This run uses the IHP SG13G2 PDK with a modified .lib file. The gates' delay, capacitance and power values were changed, so the results differ from those of the original IHP SG13G2. The other PDK files (.lef, .gds, wire RC) are unchanged.

## config.mk

```make
export PLATFORM = ihp-sg13g2
export DESIGN_NAME = bcd_conv_sched
export DESIGN_NICKNAME = d
export VERILOG_FILES = /design/src/rtl/bcd_conv_sched.sv
export SDC_FILE = /design/constraint.sdc
export NUM_CORES = 1
export LEC_CHECK = 0
export BUFFER_PORTS_ARGS = -buffer_cell sg13g2_buf_4
export CAP_MARGIN = 40
export CORE_MARGIN = 24
export CORE_UTILIZATION = 42
export DETAILED_ROUTE_END_ITERATION = 7
export LIB_FILES = /design/modified/sg13g2_stdcell_typ_1p20V_25C.lib
export PLACE_DENSITY = 0.7
export SLEW_MARGIN = 0
export SYNTH_ARGS = -nofsm -noshare
export SYNTH_HDL_FRONTEND = slang
export SYNTH_SLANG_ARGS = --single-unit
```

## constraint.sdc

```tcl
create_clock -name clk -period 5.4 [get_ports clk]
set_clock_uncertainty 0.2 [all_clocks]
set_input_delay 0.54 -clock clk [delete_from_list [all_inputs] [get_ports clk]]
set_output_delay 0.54 -clock clk [all_outputs]
set_load 0.1 [all_outputs]
```

## src/rtl/bcd_conv_sched.sv

```systemverilog
`timescale 1ns/1ps
`default_nettype none
// ============================================================================
//  Module   : bcd_conv_sched
//  Brief    : Round-robin scheduler that time-shares one combinational
//             binary-to-BCD converter among NUM_CH req/ack requesters.
//             Each conversion runs IDLE -> CONV -> ACK (3 cycles); the
//             operand is latched at grant so later bin_in changes are
//             ignored, and the result lands in a per-channel register.
//  Revision : 1.0 - initial release
// ============================================================================
module bcd_conv_sched #(
    parameter int NUM_CH = 4,
    parameter int BIN_W  = 6,
    parameter int BCD_W  = 8,
    parameter int ID_W   = $clog2(NUM_CH)
) (
    input  logic                      clk,
    input  logic                      rst,
    input  logic [NUM_CH-1:0]         req,
    input  logic [NUM_CH*BIN_W-1:0]   bin_in,
    output logic [BIN_W-1:0]          conv_bin,
    input  logic [BCD_W-1:0]          conv_bcd,
    output logic [NUM_CH-1:0]         ack,
    output logic [NUM_CH*BCD_W-1:0]   bcd_out,
    output logic [ID_W-1:0]           grant_id,
    output logic                      busy
);

    localparam logic [1:0]        c_IDLE    = 2'd0;
    localparam logic [1:0]        c_CONV    = 2'd1;
    localparam logic [1:0]        c_ACK     = 2'd2;
    localparam logic [ID_W-1:0]   c_LAST_CH = ID_W'(NUM_CH - 1);
    localparam logic [NUM_CH-1:0] c_ONE     = NUM_CH'(1);

    logic [1:0]              r_state;
    logic [ID_W-1:0]         r_last;
    logic [ID_W-1:0]         r_grant;
    logic [BIN_W-1:0]        r_conv_bin;
    logic [NUM_CH-1:0]       r_ack;
    logic [NUM_CH*BCD_W-1:0] r_bcd;

    logic [ID_W-1:0]         w_sel;
    logic [ID_W-1:0]         w_idx;
    logic                    w_any;
    logic [BIN_W-1:0]        w_bin;

    // Round-robin search starting one past the last granted channel; the
    // first requester found in wrap-around order wins.
    always_comb begin
        w_sel = r_last;
        w_any = 1'b0;
        w_idx = r_last;
        for (int i = 0; i < NUM_CH; i++) begin
            if (w_idx == c_LAST_CH) begin
                w_idx = '0;
            end else begin
                w_idx = w_idx + ID_W'(1);
            end
            if (!w_any && req[w_idx]) begin
                w_sel = w_idx;
                w_any = 1'b1;
            end
        end
    end

    // Operand mux: binary value of the channel the search selected.
    always_comb begin
        w_bin = '0;
        for (int k = 0; k < NUM_CH; k++) begin
            if (w_sel == ID_W'(k)) begin
                w_bin = bin_in[k*BIN_W +: BIN_W];
            end
        end
    end

    // Control FSM: grant and latch operand in IDLE, pulse ack leaving CONV,
    // return to IDLE after the single ACK cycle.
    always_ff @(posedge clk or posedge rst) begin
        if (rst) begin
            r_state    <= c_IDLE;
            r_last     <= c_LAST_CH;
            r_grant    <= '0;
            r_conv_bin <= '0;
            r_ack      <= '0;
        end else begin
            r_ack <= '0;
            case (r_state)
                c_IDLE: begin
                    if (w_any) begin
                        r_grant    <= w_sel;
                        r_conv_bin <= w_bin;
                        r_last     <= w_sel;
                        r_state    <= c_CONV;
                    end
                end
                c_CONV: begin
                    r_ack   <= c_ONE << r_grant;
                    r_state <= c_ACK;
                end
                c_ACK: begin
                    r_state <= c_IDLE;
                end
                default: begin
                    r_state <= c_IDLE;
                end
            endcase
        end
    end

    // Result capture: only the granted channel's slot is written, at the
    // end of CONV when the shared converter output has settled.
    always_ff @(posedge clk or posedge rst) begin
        if (rst) begin
            r_bcd <= '0;
        end else if (r_state == c_CONV) begin
            for (int k = 0; k < NUM_CH; k++) begin
                if (r_grant == ID_W'(k)) begin
                    r_bcd[k*BCD_W +: BCD_W] <= conv_bcd;
                end
            end
        end
    end

    assign conv_bin = r_conv_bin;
    assign ack      = r_ack;
    assign bcd_out  = r_bcd;
    assign grant_id = r_grant;
    assign busy     = (r_state != c_IDLE);

endmodule
`default_nettype wire

```

## ihp-sg13g2_excerpts/config.mk

```make
# From ihp-sg13g2/config.mk (excerpt)
# The design's config.mk overrides what is set with ?=.
export DONT_USE_CELLS += \
sg13g2_lgcp_1 \
sg13g2_sighold \
sg13g2_slgcp_1 \
sg13g2_dfrbp_2
export IO_PLACER_V ?= Metal2
export IO_PLACER_H ?= Metal3
export CORE_MARGIN ?= 17.5
export PLACE_DENSITY ?= 0.65
export MIN_ROUTING_LAYER    ?= Metal2
export MAX_ROUTING_LAYER    ?= Metal5
```

## ihp-sg13g2_excerpts/tech.lef

```lef
# From ihp-sg13g2/lef/sg13g2_tech.lef (excerpt)
LAYER Metal1
  TYPE ROUTING ;
  DIRECTION HORIZONTAL ;
  PITCH 0.42 ;
  WIDTH 0.16 ;
END Metal1
LAYER Metal2
  TYPE ROUTING ;
  DIRECTION VERTICAL ;
  PITCH 0.48 ;
  WIDTH 0.20 ;
END Metal2
LAYER Metal3
  TYPE ROUTING ;
  DIRECTION HORIZONTAL ;
  PITCH 0.42 ;
  WIDTH 0.20 ;
END Metal3
LAYER Metal4
  TYPE ROUTING ;
  DIRECTION VERTICAL ;
  PITCH 0.48 ;
  WIDTH 0.20 ;
END Metal4
LAYER Metal5
  TYPE ROUTING ;
  DIRECTION HORIZONTAL ;
  PITCH 0.42 ;
  WIDTH 0.20 ;
END Metal5
# From ihp-sg13g2/lef/sg13g2_stdcell.lef (excerpt)
SITE CoreSite
  CLASS CORE ;
  SIZE 0.48 BY 3.78 ;
END CoreSite
```

## ihp-sg13g2_excerpts/setRC.tcl

```tcl
# From ihp-sg13g2/setRC.tcl (excerpt)
# Resistance in kohm and capacitance in pF, per um of wire. Final timing uses extracted values instead.
set_layer_rc -layer Metal2 -resistance 2.53519E-03 -capacitance 1.69121E-04
set_layer_rc -layer Metal3 -resistance 1.54329E-03 -capacitance 1.82832E-04
set_layer_rc -layer Metal4 -resistance 6.31424E-04 -capacitance 1.66454E-04
set_layer_rc -layer Metal5 -resistance 6.84051E-04 -capacitance 8.57431E-05
set_wire_rc -signal -resistance 2.07259E-03 -capacitance 1.73072E-04
set_wire_rc -clock -resistance 2.48603E-03 -capacitance 1.44812E-04
```

## ihp-sg13g2_excerpts/modified/cells.lib

```liberty
/* Modified .lib (not the original IHP SG13G2 values) */
/* Excerpt of the modified library that the flow read. It holds, for a selection of cell families,
   the type with the most total area after synthesis of the first run. It also covers part of the
   worst setup path after synthesis of the first run. Some of that path's arcs have their delay
   table, with only the index points near the path's slews and loads. Where several tables fit an
   arc's edges, the slowest sets its delay; tables that set no delay on this path are left out.
   Further tables are examples, with their first few index points only. Other cells, attributes and
   tables are omitted. */
/* /design/modified/sg13g2_stdcell_typ_1p20V_25C.lib (modified) */
library (sg13g2_stdcell_typ_1p20V_25C) {
  delay_model : table_lookup;
  capacitive_load_unit (1,pf);
  leakage_power_unit : "1pW";
  time_unit : "1ns";
  voltage_unit : "1V";
  nom_voltage : 1.2;
  power_lut_template (POWER_7x7ds1) {
    variable_1 : input_transition_time;
    variable_2 : total_output_net_capacitance;
  }
  lu_table_template (TIMING_DELAY_7x7ds1) {
    variable_1 : input_net_transition;
    variable_2 : total_output_net_capacitance;
  }
  power_lut_template (passive_POWER_7x1ds1) {
    variable_1 : input_transition_time;
  }
  cell (sg13g2_a221oi_1) {
    area : 14.5152;
    pin (Y) {
      direction : "output";
      function : "!((A1*A2)+(B1*B2)+C1)";
      timing () {
        related_pin : "A1";
        timing_sense : negative_unate;
        timing_type : combinational;
        when : "(A2 * !B1 * !B2 * !C1)";
        cell_fall (TIMING_DELAY_7x7ds1) {
          index_1 ("0.174, 0.3294");
          index_2 ("0.001, 0.0234");
          values ( \
            "0.160875, 0.33411", \
            "0.212132, 0.424113" \
          );
        }
      }
    }
    pin (A1) {
      direction : "input";
      capacitance : 0.0025809;
    }
    pin (A2) {
      direction : "input";
      capacitance : 0.00261215;
    }
    pin (B1) {
      direction : "input";
      capacitance : 0.00254434;
    }
    pin (B2) {
      direction : "input";
      capacitance : 0.00262791;
    }
    pin (C1) {
      direction : "input";
      capacitance : 0.00248463;
    }
  }
  cell (sg13g2_a22oi_1) {
    area : 10.8486;
    cell_leakage_power : 162.472;
    pin (Y) {
      direction : "output";
      function : "!((A1*A2)+(B1*B2))";
      internal_power () {
        related_pin : "B2";
        rise_power (POWER_7x7ds1) {
          index_1 ("0.0186, 0.0966, 0.174");
          index_2 ("0.001, 0.0234, 0.039");
          values ( \
            "0.00166201, 0.00181895, 0.00181138", \
            "0.00149193, 0.00167372, 0.00171253", \
            "0.00152559, 0.00166126, 0.00165578" \
          );
        }
      }
    }
    pin (A1) {
      direction : "input";
      capacitance : 0.00270014;
    }
    pin (A2) {
      direction : "input";
      capacitance : 0.00269325;
    }
    pin (B1) {
      direction : "input";
      capacitance : 0.00264295;
    }
    pin (B2) {
      direction : "input";
      capacitance : 0.00262339;
    }
  }
  cell (sg13g2_and3_1) {
    area : 12.7008;
    cell_leakage_power : 159.862;
    pin (X) {
      direction : "output";
      function : "(A*B*C)";
      timing () {
        related_pin : "A";
        timing_sense : positive_unate;
        timing_type : combinational;
        cell_rise (TIMING_DELAY_7x7ds1) {
          index_1 ("0.0186, 0.0966, 0.174");
          index_2 ("0.001, 0.0234, 0.039");
          values ( \
            "0.0988904, 0.182059, 0.230418", \
            "0.13387, 0.2176, 0.266276", \
            "0.159334, 0.244752, 0.293453" \
          );
        }
      }
    }
    pin (A) {
      direction : "input";
      capacitance : 0.00256108;
    }
    pin (B) {
      direction : "input";
      capacitance : 0.00253955;
    }
    pin (C) {
      direction : "input";
      capacitance : 0.0025477;
    }
  }
  cell (sg13g2_buf_8) {
    area : 23.5872;
    cell_leakage_power : 713.471;
    pin (X) {
      direction : "output";
      function : "A";
      timing () {
        related_pin : "A";
        timing_sense : positive_unate;
        timing_type : combinational;
        cell_fall (TIMING_DELAY_7x7ds1) {
          index_1 ("0.0966, 0.174");
          index_2 ("0.001, 0.1872");
          values ( \
            "0.183362, 0.30552", \
            "0.228635, 0.354753" \
          );
        }
      }
    }
    pin (A) {
      direction : "input";
      capacitance : 0.00890841;
    }
  }
  cell (sg13g2_dfrbpq_1) {
    area : 48.9888;
    cell_leakage_power : 796.405;
    pin (Q) {
      direction : "output";
      function : "IQ";
      timing () {
        related_pin : "CLK";
        timing_sense : non_unate;
        timing_type : rising_edge;
        cell_fall (TIMING_DELAY_7x7ds1) {
          index_1 ("0.0186, 0.0966");
          index_2 ("0.001, 0.0234, 0.039");
          values ( \
            "0.256113, 0.347136, 0.404593", \
            "0.318544, 0.409776, 0.467461" \
          );
        }
      }
    }
    pin (CLK) {
      direction : "input";
      capacitance : 0.0034898;
      internal_power () {
        rise_power (passive_POWER_7x1ds1) {
          index_1 ("0.0186, 0.0966");
          values ( \
            "0.0100526, 0.00970106" \
          );
        }
      }
    }
    pin (D) {
      direction : "input";
      capacitance : 0.00178872;
    }
    pin (RESET_B) {
      direction : "input";
      capacitance : 0.00640919;
    }
    ff (IQ,IQN) {
      clear : "RESET_B'";
      clocked_on : "CLK";
      next_state : "D";
    }
  }
  cell (sg13g2_inv_1) {
    area : 5.4432;
    cell_leakage_power : 57.9629;
    pin (Y) {
      direction : "output";
      function : "!(A)";
      timing () {
        related_pin : "A";
        timing_sense : negative_unate;
        timing_type : combinational;
        cell_rise (TIMING_DELAY_7x7ds1) {
          index_1 ("0.0186, 0.0966");
          index_2 ("0.001, 0.0234, 0.039");
          values ( \
            "0.0388673, 0.160455, 0.242179", \
            "0.0752851, 0.240746, 0.325726" \
          );
        }
      }
    }
    pin (A) {
      direction : "input";
      capacitance : 0.00349829;
    }
  }
  cell (sg13g2_mux2_1) {
    area : 18.144;
    cell_leakage_power : 261.119;
    pin (X) {
      direction : "output";
      function : "(!S*A0)+(S*A1)";
      timing () {
        related_pin : "A0";
        timing_sense : positive_unate;
        timing_type : combinational;
        cell_rise (TIMING_DELAY_7x7ds1) {
          index_1 ("0.0186, 0.0966");
          index_2 ("0.001, 0.0234, 0.039");
          values ( \
            "0.133751, 0.25331, 0.32846", \
            "0.193875, 0.313996, 0.38931" \
          );
        }
      }
      internal_power () {
        related_pin : "S";
        rise_power (POWER_7x7ds1) {
          index_1 ("0.0186, 0.0966");
          index_2 ("0.001, 0.0234, 0.039");
          values ( \
            "0.00707988, 0.00737675, 0.0073982", \
            "0.00700864, 0.00729045, 0.007336" \
          );
        }
      }
    }
    pin (A0) {
      direction : "input";
      capacitance : 0.00358691;
    }
    pin (A1) {
      direction : "input";
      capacitance : 0.00372115;
    }
    pin (S) {
      direction : "input";
      capacitance : 0.0065149;
    }
  }
  cell (sg13g2_nand2b_1) {
    area : 9.072;
    cell_leakage_power : 173.634;
    pin (Y) {
      direction : "output";
      function : "!(!A_N*B)";
      timing () {
        related_pin : "A_N";
        timing_sense : positive_unate;
        timing_type : combinational;
        cell_rise (TIMING_DELAY_7x7ds1) {
          index_1 ("0.0186, 0.0966");
          index_2 ("0.001, 0.0234");
          values ( \
            "0.0833438, 0.188101", \
            "0.136706, 0.242376" \
          );
        }
      }
    }
    pin (A_N) {
      direction : "input";
      capacitance : 0.00201796;
    }
    pin (B) {
      direction : "input";
      capacitance : 0.00272283;
    }
  }
  cell (sg13g2_nor2_1) {
    area : 7.2576;
    pin (Y) {
      direction : "output";
      function : "!(A+B)";
      timing () {
        related_pin : "A";
        timing_sense : negative_unate;
        timing_type : combinational;
        cell_rise (TIMING_DELAY_7x7ds1) {
          index_1 ("0.0186, 0.0966, 0.174");
          index_2 ("0.001, 0.0234");
          values ( \
            "0.0511764, 0.210959", \
            "0.0800449, 0.248929", \
            "0.095731, 0.282059" \
          );
        }
      }
    }
    pin (A) {
      direction : "input";
      capacitance : 0.00370963;
    }
    pin (B) {
      direction : "input";
      capacitance : 0.00356125;
    }
  }
  cell (sg13g2_nor2b_1) {
    area : 9.072;
    cell_leakage_power : 166.73;
    pin (Y) {
      direction : "output";
      function : "!(A+!B_N)";
    }
    pin (A) {
      direction : "input";
      capacitance : 0.00356665;
    }
    pin (B_N) {
      direction : "input";
      capacitance : 0.00276443;
    }
  }
  cell (sg13g2_o21ai_1) {
    area : 9.072;
    cell_leakage_power : 202.624;
    pin (Y) {
      direction : "output";
      function : "!((A1+A2)*B1)";
      timing () {
        related_pin : "A1";
        timing_sense : negative_unate;
        timing_type : combinational;
        cell_rise (TIMING_DELAY_7x7ds1) {
          index_1 ("0.0186, 0.0966");
          index_2 ("0.001, 0.0234, 0.039");
          values ( \
            "0.116304, 0.389111, 0.575912", \
            "0.165906, 0.445496, 0.632789" \
          );
        }
      }
    }
    pin (A1) {
      direction : "input";
      capacitance : 0.00296696;
    }
    pin (A2) {
      direction : "input";
      capacitance : 0.00293973;
    }
    pin (B1) {
      direction : "input";
      capacitance : 0.00282447;
    }
  }
  cell (sg13g2_or2_1) {
    area : 9.072;
    cell_leakage_power : 118.342;
    pin (X) {
      direction : "output";
      function : "(A+B)";
      timing () {
        related_pin : "A";
        timing_sense : positive_unate;
        timing_type : combinational;
        cell_fall (TIMING_DELAY_7x7ds1) {
          index_1 ("0.0186, 0.0966, 0.174, 0.3294, 0.6408, 1.263");
          index_2 ("0.001, 0.0234, 0.039, 0.0648, 0.108");
          values ( \
            "0.173402, 0.294293, 0.361665, 0.469718, 0.649709", \
            "0.228305, 0.350733, 0.418166, 0.526414, 0.706254", \
            "0.266653, 0.392229, 0.460179, 0.56868, 0.748754", \
            "0.322266, 0.454232, 0.5232, 0.63226, 0.812715", \
            "0.398884, 0.544187, 0.614832, 0.724539, 0.905383", \
            "0.499496, 0.667631, 0.742126, 0.853621, 1.03453" \
          );
        }
      }
    }
    pin (A) {
      direction : "input";
      capacitance : 0.00269094;
    }
    pin (B) {
      direction : "input";
      capacitance : 0.00250386;
    }
  }
}
```

Results with the modified .lib:
After elaboration in Yosys (flattened, before gate mapping)
Index checks and enable logic that the tools add are counted.
{ "word_totals": {"inputBits": 38, "word_cells": 72, "reg_bits": 48} }
{ "op_classes": {"order_cmp": 4, "n_reduce_logical": 15, "eq_ne": 12, "n_addsub": 4, "shifts": 1, "n_mux": 27} }
{ "ops": {"columns": ["op", "count"], "rows": [
  ["6-bit two-way mux", 4],
  ["2-bit two-way mux", 9],
  ["2-bit equality test (second input constant)", 8],
  ["2-bit by 3-bit < comparator with 1-bit output (second input constant)", 4],
  ["2-bit AND reduction", 5],
  ["2-bit by 1-bit adder with 2-bit output (second input constant)", 4],
  ["1-bit binary-select mux with 2-bit select", 4],
  ["1-bit two-way mux", 8],
  ["2-bit by 1-bit equality test with 1-bit output (second input constant)", 3],
  ["2-bit zero test", 3],
  ["4-bit two-way mux", 1],
  ["2-bit one-hot mux with 2 select lines", 1],
  ["1-bit by 2-bit << shifter with 4-bit output (first input constant)", 1],
  ["1-bit logical AND", 3],
  ["1-bit zero test", 3],
  ["2-bit inequality test (second input constant)", 1],
  ["2-bit nonzero test", 1]
]} }

Longest topological paths before layout
Gate-level depths: netlist of the first run.
{ "logic_depth": {"word_depth": 19, "depth_mapped": 7} }

Worst setup path before layout of the first run
No wires, ideal clock.
{ "synth_path": {"path_type": "register -> register", "startpoint": "register r_state[1]", "endpoint": "register r_conv_bin[2] (netlist: conv_bin[2])", "path_slack_ns": 3.001, "n_path_buf": 1, "arrival_time_ns": 1.935, "setup_time_ns": 0.264, "stages_incl_launch_ff": 6, "required_ns": 4.936, "synth_period_minus_slack_ns": 2.399, "path_cell_list": "dfrbpq_1 or2_1 or2_1 buf_8 nor2_1 a221oi_1"} }
{ "synth_between": {"elab_chain_len": 2} }
{ "synth_lines": {"columns": ["element", "line_no", "rtl"], "rows": [
  ["start, declared", "36", "logic [1:0] r_state;"],
  ["start signal, assigned", "81", "r_state <= c_IDLE;"],
  ["start signal, assigned", "94", "r_state <= c_CONV;"],
  ["start signal, assigned", "99", "r_state <= c_ACK;"],
  ["2-bit zero test", "88", "case (r_state)"],
  ["2-bit AND reduction (no source line)", null, null],
  ["end signal, assigned", "92", "r_conv_bin <= w_bin;"],
  ["end, declared", "39", "logic [BIN_W-1:0] r_conv_bin;"]
]} }
Every way passes these cells.
A chain may end at the register's enable or synchronous reset.

Worst setup path in the final report of the first run
{ "layout_path": {"startpoint": "register r_state[1]", "endpoint": "register r_bcd[2] (netlist: bcd_out[2])"} }
{ "layout_between": {"elab_chain_len": 2} }
{ "layout_lines": {"columns": ["element", "line_no", "rtl"], "rows": [
  ["2-bit by 1-bit equality test with 1-bit output", "116", "end else if (r_state == c_CONV) begin"],
  ["2-bit AND reduction (no source line)", null, null],
  ["end signal, assigned by index", "119", "r_bcd[k*BCD_W +: BCD_W] <= conv_bcd;"],
  ["end, declared", "41", "logic [NUM_CH*BCD_W-1:0] r_bcd;"]
]} }
Every way passes these cells.

The excerpt's cells in the synthesized netlist of the first run
{ "synth_cells_by_type": {"columns": ["lib_cell", "count", "area_um2"], "rows": [
  ["dfrbpq_1", 48, 2351.5],
  ["mux2_1", 32, 580.6],
  ["a22oi_1", 12, 130.2],
  ["nor2b_1", 12, 108.9],
  ["a221oi_1", 6, 87.1],
  ["nor2_1", 10, 72.6],
  ["buf_8", 3, 70.8],
  ["nand2b_1", 3, 27.2],
  ["or2_1", 3, 27.2],
  ["and3_1", 2, 25.4],
  ["inv_1", 4, 21.8],
  ["o21ai_1", 1, 9.1],
  ["other types (13)", 23, 264.9],
  ["all cells", 159, 3777.1]
]} }

Cell delays on the worst setup path before layout of the first run
No wires, ideal clock.
{ "synth_launch": {"path_type": "register -> register", "launch_clock_arrival_ns": 0.0000} }
{ "synth_path_arcs": {"columns": ["lib_cell", "arc", "edges", "input_transition_ns", "fanout", "output_load_pF", "cell_delay_ns"], "rows": [
  ["dfrbpq_1", "CLK -> Q", "rise -> fall", 0.0000, 2, 0.0047, 0.2562],
  ["or2_1", "A -> X", "fall -> fall", 0.0416, 2, 0.1027, 0.6443],
  ["or2_1", "A -> X", "fall -> fall", 0.6014, 1, 0.0088, 0.4390],
  ["buf_8", "A -> X", "fall -> fall", 0.1078, 7, 0.0484, 0.2212],
  ["nor2_1", "A -> Y", "fall -> rise", 0.0664, 7, 0.0183, 0.1965],
  ["a221oi_1", "A1 -> Y", "rise -> fall", 0.2064, 1, 0.0018, 0.1781]
]} }
{ "synth_path_end": {"arrival_time_ns": 1.9353, "required_ns": 4.9360, "path_slack_ns": 3.0007} }

Results with the modified .lib:
==> results of run 1 <==
## synth_stat cells
cell type / n / area, sq um
or3_2: 1 / 14.5
a22oi_1: 12 / 130
buf_8: 3 / 70.8
inv_8: 1 / 18.1
nor3_2: 2 / 32.7
mux2_2: 1 / 20.0
a21oi_2: 2 / 29.0
a221oi_1: 6 / 87.1
buf_2: 3 / 27.2
nand2_1: 3 / 21.8
a21oi_1: 3 / 27.2
inv_2: 1 / 7.26
or2_2: 1 / 10.9
dfrbpq_1: 48 / 2350
nor2_1: 10 / 72.6
nor2b_1: 12 / 109
buf_4: 2 / 29.0
mux2_1: 32 / 581
inv_1: 4 / 21.8
nor3_1: 2 / 18.1
nand3_1: 1 / 9.07
o21ai_1: 1 / 9.07
and3_1: 2 / 25.4
nand2b_1: 3 / 27.2
or2_1: 3 / 27.2
## cell type report
cell class	count	area [sq um]
fill	449	3510
sequential	48	2350
timing repair buffer	95	1280
multi-input combinational	97	1250
clock buffer	9	131
inverter	6	47.2
## cells by family (layout without fill, tap and decap cells)
kind of cell / after synthesis / count (layout)
compound gates: 24 / 24
buf+inv: 14 / 110
flops: 48 / 48
mux: 33 / 33
simple gates: 40 / 40
## cells in the final DEF (no fill, tap or decap), drive strengths merged
cell type | netlist | routed
nand2b | 3 | 3
a21oi | 5 | 5
a22oi | 12 | 12
nor2 | 10 | 10
buf | 8 | 104
mux2 | 33 | 33
inv | 6 | 6
nand2 | 3 | 3
nor3 | 4 | 4
and3 | 2 | 2
dfrbpq | 48 | 48
a221oi | 6 | 6
nor2b | 12 | 12
nand3 | 1 | 1
or2 | 4 | 4
or3 | 1 | 1
o21ai | 1 | 1
## power by group through the flow
stage / logic [mW] / registers, mW / clock network (mW)
2_1_floorplan: 0.212 / 1.24 / 0
4_1_cts: 0.920 / 0.723 / 0.119
5_1_grt: 0.955 / 0.737 / 0.129
3_5_place_dp: 0.918 / 0.733 / 0
3_3_place_gp: 0.916 / 0.732 / 0
6_report: 0.910 / 0.718 / 0.115
## layer usage
layer	track usage [%]	vias up
Metal3	10.5	6
Metal5	0	-
Metal2	11.5	667
Metal1	-	800
Metal4	0	0
## through the flow
step	instance area, sq um	hold WS (ps)	power, mW
finish	5070	230	1.74
global route	5070	193	1.82
CTS	5070	219	1.76
detailed placement	4940	299	1.65
global placement	4940	301	1.65
floorplan	3780	331	1.46
## path summary, 6_finish.rpt
kind | end | slack [ps] | cells past startpoint
min reg2reg | conv_bin[4]$_DFFE_PP0P_ | 340 | 2
min | bcd_out[27]$_DFFE_PP0P_ | 230 | 2
max in group asynchronous | ack[0]$_DFF_PP0_ | 3170 | 4
max | bcd_out[2]$_DFFE_PP0P_ | 2980 | 4
max reg2reg | bcd_out[2]$_DFFE_PP0P_ | 2980 | 4
min in group asynchronous | bcd_out[10]$_DFFE_PP0P_ | 640 | 2
## flip-flops by register name, summed over array words and instances (netlist names)
name	cells
bcd_out	32
r_state	2
r_last	2
ack	4
conv_bin	6
grant_id	2
==> results.toml, run 1 <==
[placed_design]
placed_cells = 246
post-place-ws_ps = 2660
place_congestion = 0.571
hpwl_um = 6490
numPortBuffers = 82

[outcome]
outcome = "completed"

[timing]
setup_slack_ps = 2980
min_period_ps = 2420
clock.fmax_mhz = 413
hold_viol = 0
final-setup-viol-count = 0
relSlewSlack_pct = 77.8
fin_tns_setup_ps = 0
fin_crit_sh_pct = 44.8
worst_pin_slew_ps = 557
slew_violations = 0
rsz0062_at_grt = "no"
drv_fanout = 0

[cts]
max-clock-path-buffers = 2
worstSkewPairLatency_ps = 470
postCtsHoldBufs = 0
htree_levels = 3
cts_setup_buffers = 0
cts_resized = 0
tritoncts = "done"
cts_sinks = 48
cts_buffers = 9
cts_root_buffer = "buf_4"
clkTransAtPathRegs_ps = 90

[die]
die_area_sq_um = 20400
nWellTaps = 0
rows = 24
die_w_um = 143
fp.dieH_um = 143
initial_utilization_pct = 44.0
ioPinCount = 83
core_area_sq_um = 8580

[routing]
dr.first_iter.drc_count = 88
dr_wl_metal4_um = 10
dr.pass1.iters = 4
vias = 1473
dr.max_layer_used = "Metal4"
drc = 0
postRouteWirelength_um = 7810
vias_per_cell = 5.78
wl_metal3_um = 4310
metal2_length_um = 3490
wl_per_cell_um = 30.6
ant_nets = 0

[worst_setup_path]
worst_ep_required_time_ps = 5490
worst_setup_path_end_kind = "flip-flop"
cp_slowest_cell = "buf_1"
startpoint = "r_state[1]$_DFFE_PP0P_"
path_buf_inv = 1
crit_family = "simple AND/OR/NAND/NOR gates"
crit_chain = "nand2b_1 > nor3_1 > buf_1 > mux2_1"
setup.worst_path.class = "reg -> reg"
r2r_start = "r_state[1]$_DFFE_PP0P_"
critPathArrivalTime_ps = 2510
cp-start-kind = "flip-flop"
crit_path_max_fanout = 5
cpPeakStageDelay_ps = 540

[synthesis]
synth_nets = 197
yosysUniqueCellTypes = 25
synth_compound_area_share_pct = 7.48
yosysWarnings = 1
synth_comb_area_leader = "multiplexers"
yosysSeqAreaShare_pct = 62.3
synth-simple-area-share_pct = 9.75
synth_xor_area_share_pct = 0
syn_area_per_cell_sq_um = 23.8
synth_mux_area_share_pct = 15.9
synthesis.area_sq_um = 3780
syn_inst = 159
ys_ff_latch = 48

[global_route]
grt_pass1_wl_um = 11800
grt_use_total_pct = 5.48
antenna_found_initial = 0
grt_max_degree = 9
grt-ovfl-total = 0
first_global_vias = 1733

[power_and_ir_drop]
power_frac_seq_pct = 41.2
p_clk_share_pct = 6.6
power_switching_mw = 0.866
swShare_pct = 49.7
p_leak_nw = 256
ir_worst_vdd_v = 0.00211
pwr-share-comb_pct = 52.2
power.density_nw_per_um2 = 344
p_int_mw = 0.877

[run]
cap_violations = 0

[cells_and_area]
diodes = 0
drive_gt1_share_pct = 39.2
fin_util_pct = 59.1
final_cells = 255
nNetsFinal = 295
areaGrowthSynthToFinish_pct = 34.1

[hold_path]
hp-start = "conv_bcd[3]"
hp-class = "in -> reg"
Power figures use the tool's default switching activity.
==> inputs of run 2 (changes only) <==
clock period = 2.35 ns   (was 5.4 ns; I/O delays follow)
Results with the modified .lib:
==> results.toml, run 2 (synthesis gave the netlist of run 1 again) <==
[outcome]
outcome = "completed"

[die]
core_area_sq_um = 8580
fp.dieH_um = 143
rows = 24
die_w_um = 143
nWellTaps = 0
ioPinCount = 83
initial_utilization_pct = 44.0
die_area_sq_um = 20400

[global_route]
grt_use_total_pct = 6.30
grt_max_degree = 9
antenna_found_initial = 0
first_global_vias = 1847
grt_pass1_wl_um = 13500
grt-ovfl-total = 0

[worst_setup_path]
reg2reg_depth = 6
worst-r2r-setup-slack_ps = 150
crit_path_max_fanout = 8
setup.worst_path.class = "reg -> reg"
worst_ep_required_time_ps = 2370
worst_setup_path_end_kind = "flip-flop"
r2r_start = "r_last[0]$_DFFE_PP1P_"
r2r-end = "conv_bin[2]$_DFFE_PP0P_"
cp-start-kind = "flip-flop"
critPathArrivalTime_ps = 2220

[routing]
drc = 0
vias_per_cell = 5.69
ant_nets = 0
wl_per_cell_um = 30.7
postRouteWirelength_um = 9030
vias = 1674
dr.first_iter.drc_count = 132
dr.pass1.iters = 4

[power_and_ir_drop]
power.density_nw_per_um2 = 727
ir_worst_vdd_v = 0.00415
p_leak_nw = 243

[cells_and_area]
drive_gt1_share_pct = 36.4
areaGrowthSynthToFinish_pct = 49.0
nNetsFinal = 327
layout_commonest_cell = "buf_4"
diodes = 0
layout_common_cells = "92 x buf_4, 47 x dfrbpq_1, 32 x mux2_1, 27 x dlygate4sd3_1, 22 x buf_1"
largest_reg_flops = 32

[placed_design]
numPortBuffers = 82
hpwl_um = 6690
post-place-ws_ps = 136
place_congestion = 0.582

[timing]
slew_violations = 0
hold_slack_ps = 26.4
worst_pin_slew_ps = 495
fin_crit_sh_pct = 93.7
drv_fanout = 0
final-setup-viol-count = 0
relSlewSlack_pct = 80.3
hold_viol = 0
clock.fmax_mhz = 454
min_period_ps = 2200
setup_slack_ps = 148

[cts]
cts_sinks = 48
worstSkewPairLatency_ps = 490
max-clock-path-buffers = 2
cts_root_buffer = "buf_4"
tritoncts = "done"
cts_setup_buffers = 0
cts_buffers = 9
clkTransAtPathRegs_ps = 100
htree_levels = 3

[run]
cap_violations = 0

[hold_path]
hp-class = "in -> async"
run 2: what timing repair did:
item                                   4_1_cts  5_1_grt
gates resized for setup                      0        3
hold buffers                                27        0
endpoints found under the hold margin       38        0
setup endpoints to repair                    0        4
run 2: worst max path at each step:
stage / startpoint / end / slack (ps) / cells after the start
2_1_floorplan: r_state[1]$_DFFE_PP0P_ / conv_bin[2]$_DFFE_PP0P_ / 160 / 5
5_1_grt: r_last[0]$_DFFE_PP1P_ / conv_bin[2]$_DFFE_PP0P_ / -30 / 6
6_report: r_last[0]$_DFFE_PP1P_ / conv_bin[2]$_DFFE_PP0P_ / 150 / 6
3_3_place_gp: req[2] / conv_bin[0]$_DFFE_PP0P_ / 180 / 6
4_1_cts: r_last[0]$_DFFE_PP1P_ / conv_bin[2]$_DFFE_PP0P_ / 70 / 6
3_5_place_dp: r_last[0]$_DFFE_PP1P_ / conv_bin[2]$_DFFE_PP0P_ / 140 / 6
run 2: area by class of cell:
cell class                 instances  area [sq um]
multi-input combinational         97          1260
fill                             381          2950
clock buffer                      16           181
sequential                        48          2350
inverter                           6          49.0
timing repair buffer             127          1790
run 2: worst max-delay path: stages (launching register included):
cell and delay (ps):
dfrbpq_1 420, nand2_1 180, a21oi_2 140, or3_2 310, buf_4 280, a22oi_1 140
a221oi_1 270
run 2: metal layers:
metal | up-vias | routed length (um) | global-route usage [%]
Metal1 | 871 | - | -
Metal3 | 42 | 4390 | 10.5
Metal5 | - | 0 | 0
Metal4 | 0 | 233 | 0.184
Metal2 | 761 | 4410 | 15.1
run 2: through the flow:
| step | utilization, % | power (mW) | cell area, sq um | setup TNS (ps) | cells |
|---|---|---|---|---|---|
| after floorplan | - | 3.34 | 3780 | 0 | 159 |
| after global placement | 58.2 | 3.79 | 5000 | 0 | 251 |
| after detailed placement | 58.2 | 3.81 | 5000 | 0 | 251 |
| after CTS | 65.5 | 4.12 | 5620 | 0 | 294 |
| after global routing | 65.6 | 4.28 | 5630 | -30.3 | 294 |
| final | 65.6 | 4.09 | 5630 | 0 | 294 |
run 2: where the power goes:
part           internal [mW]  switching, mW  total (mW)
Clock                  0.100          0.201       0.302
Sequential              1.49          0.156        1.64
Combinational          0.471           1.68        2.15
Total                   2.06           2.04        4.09
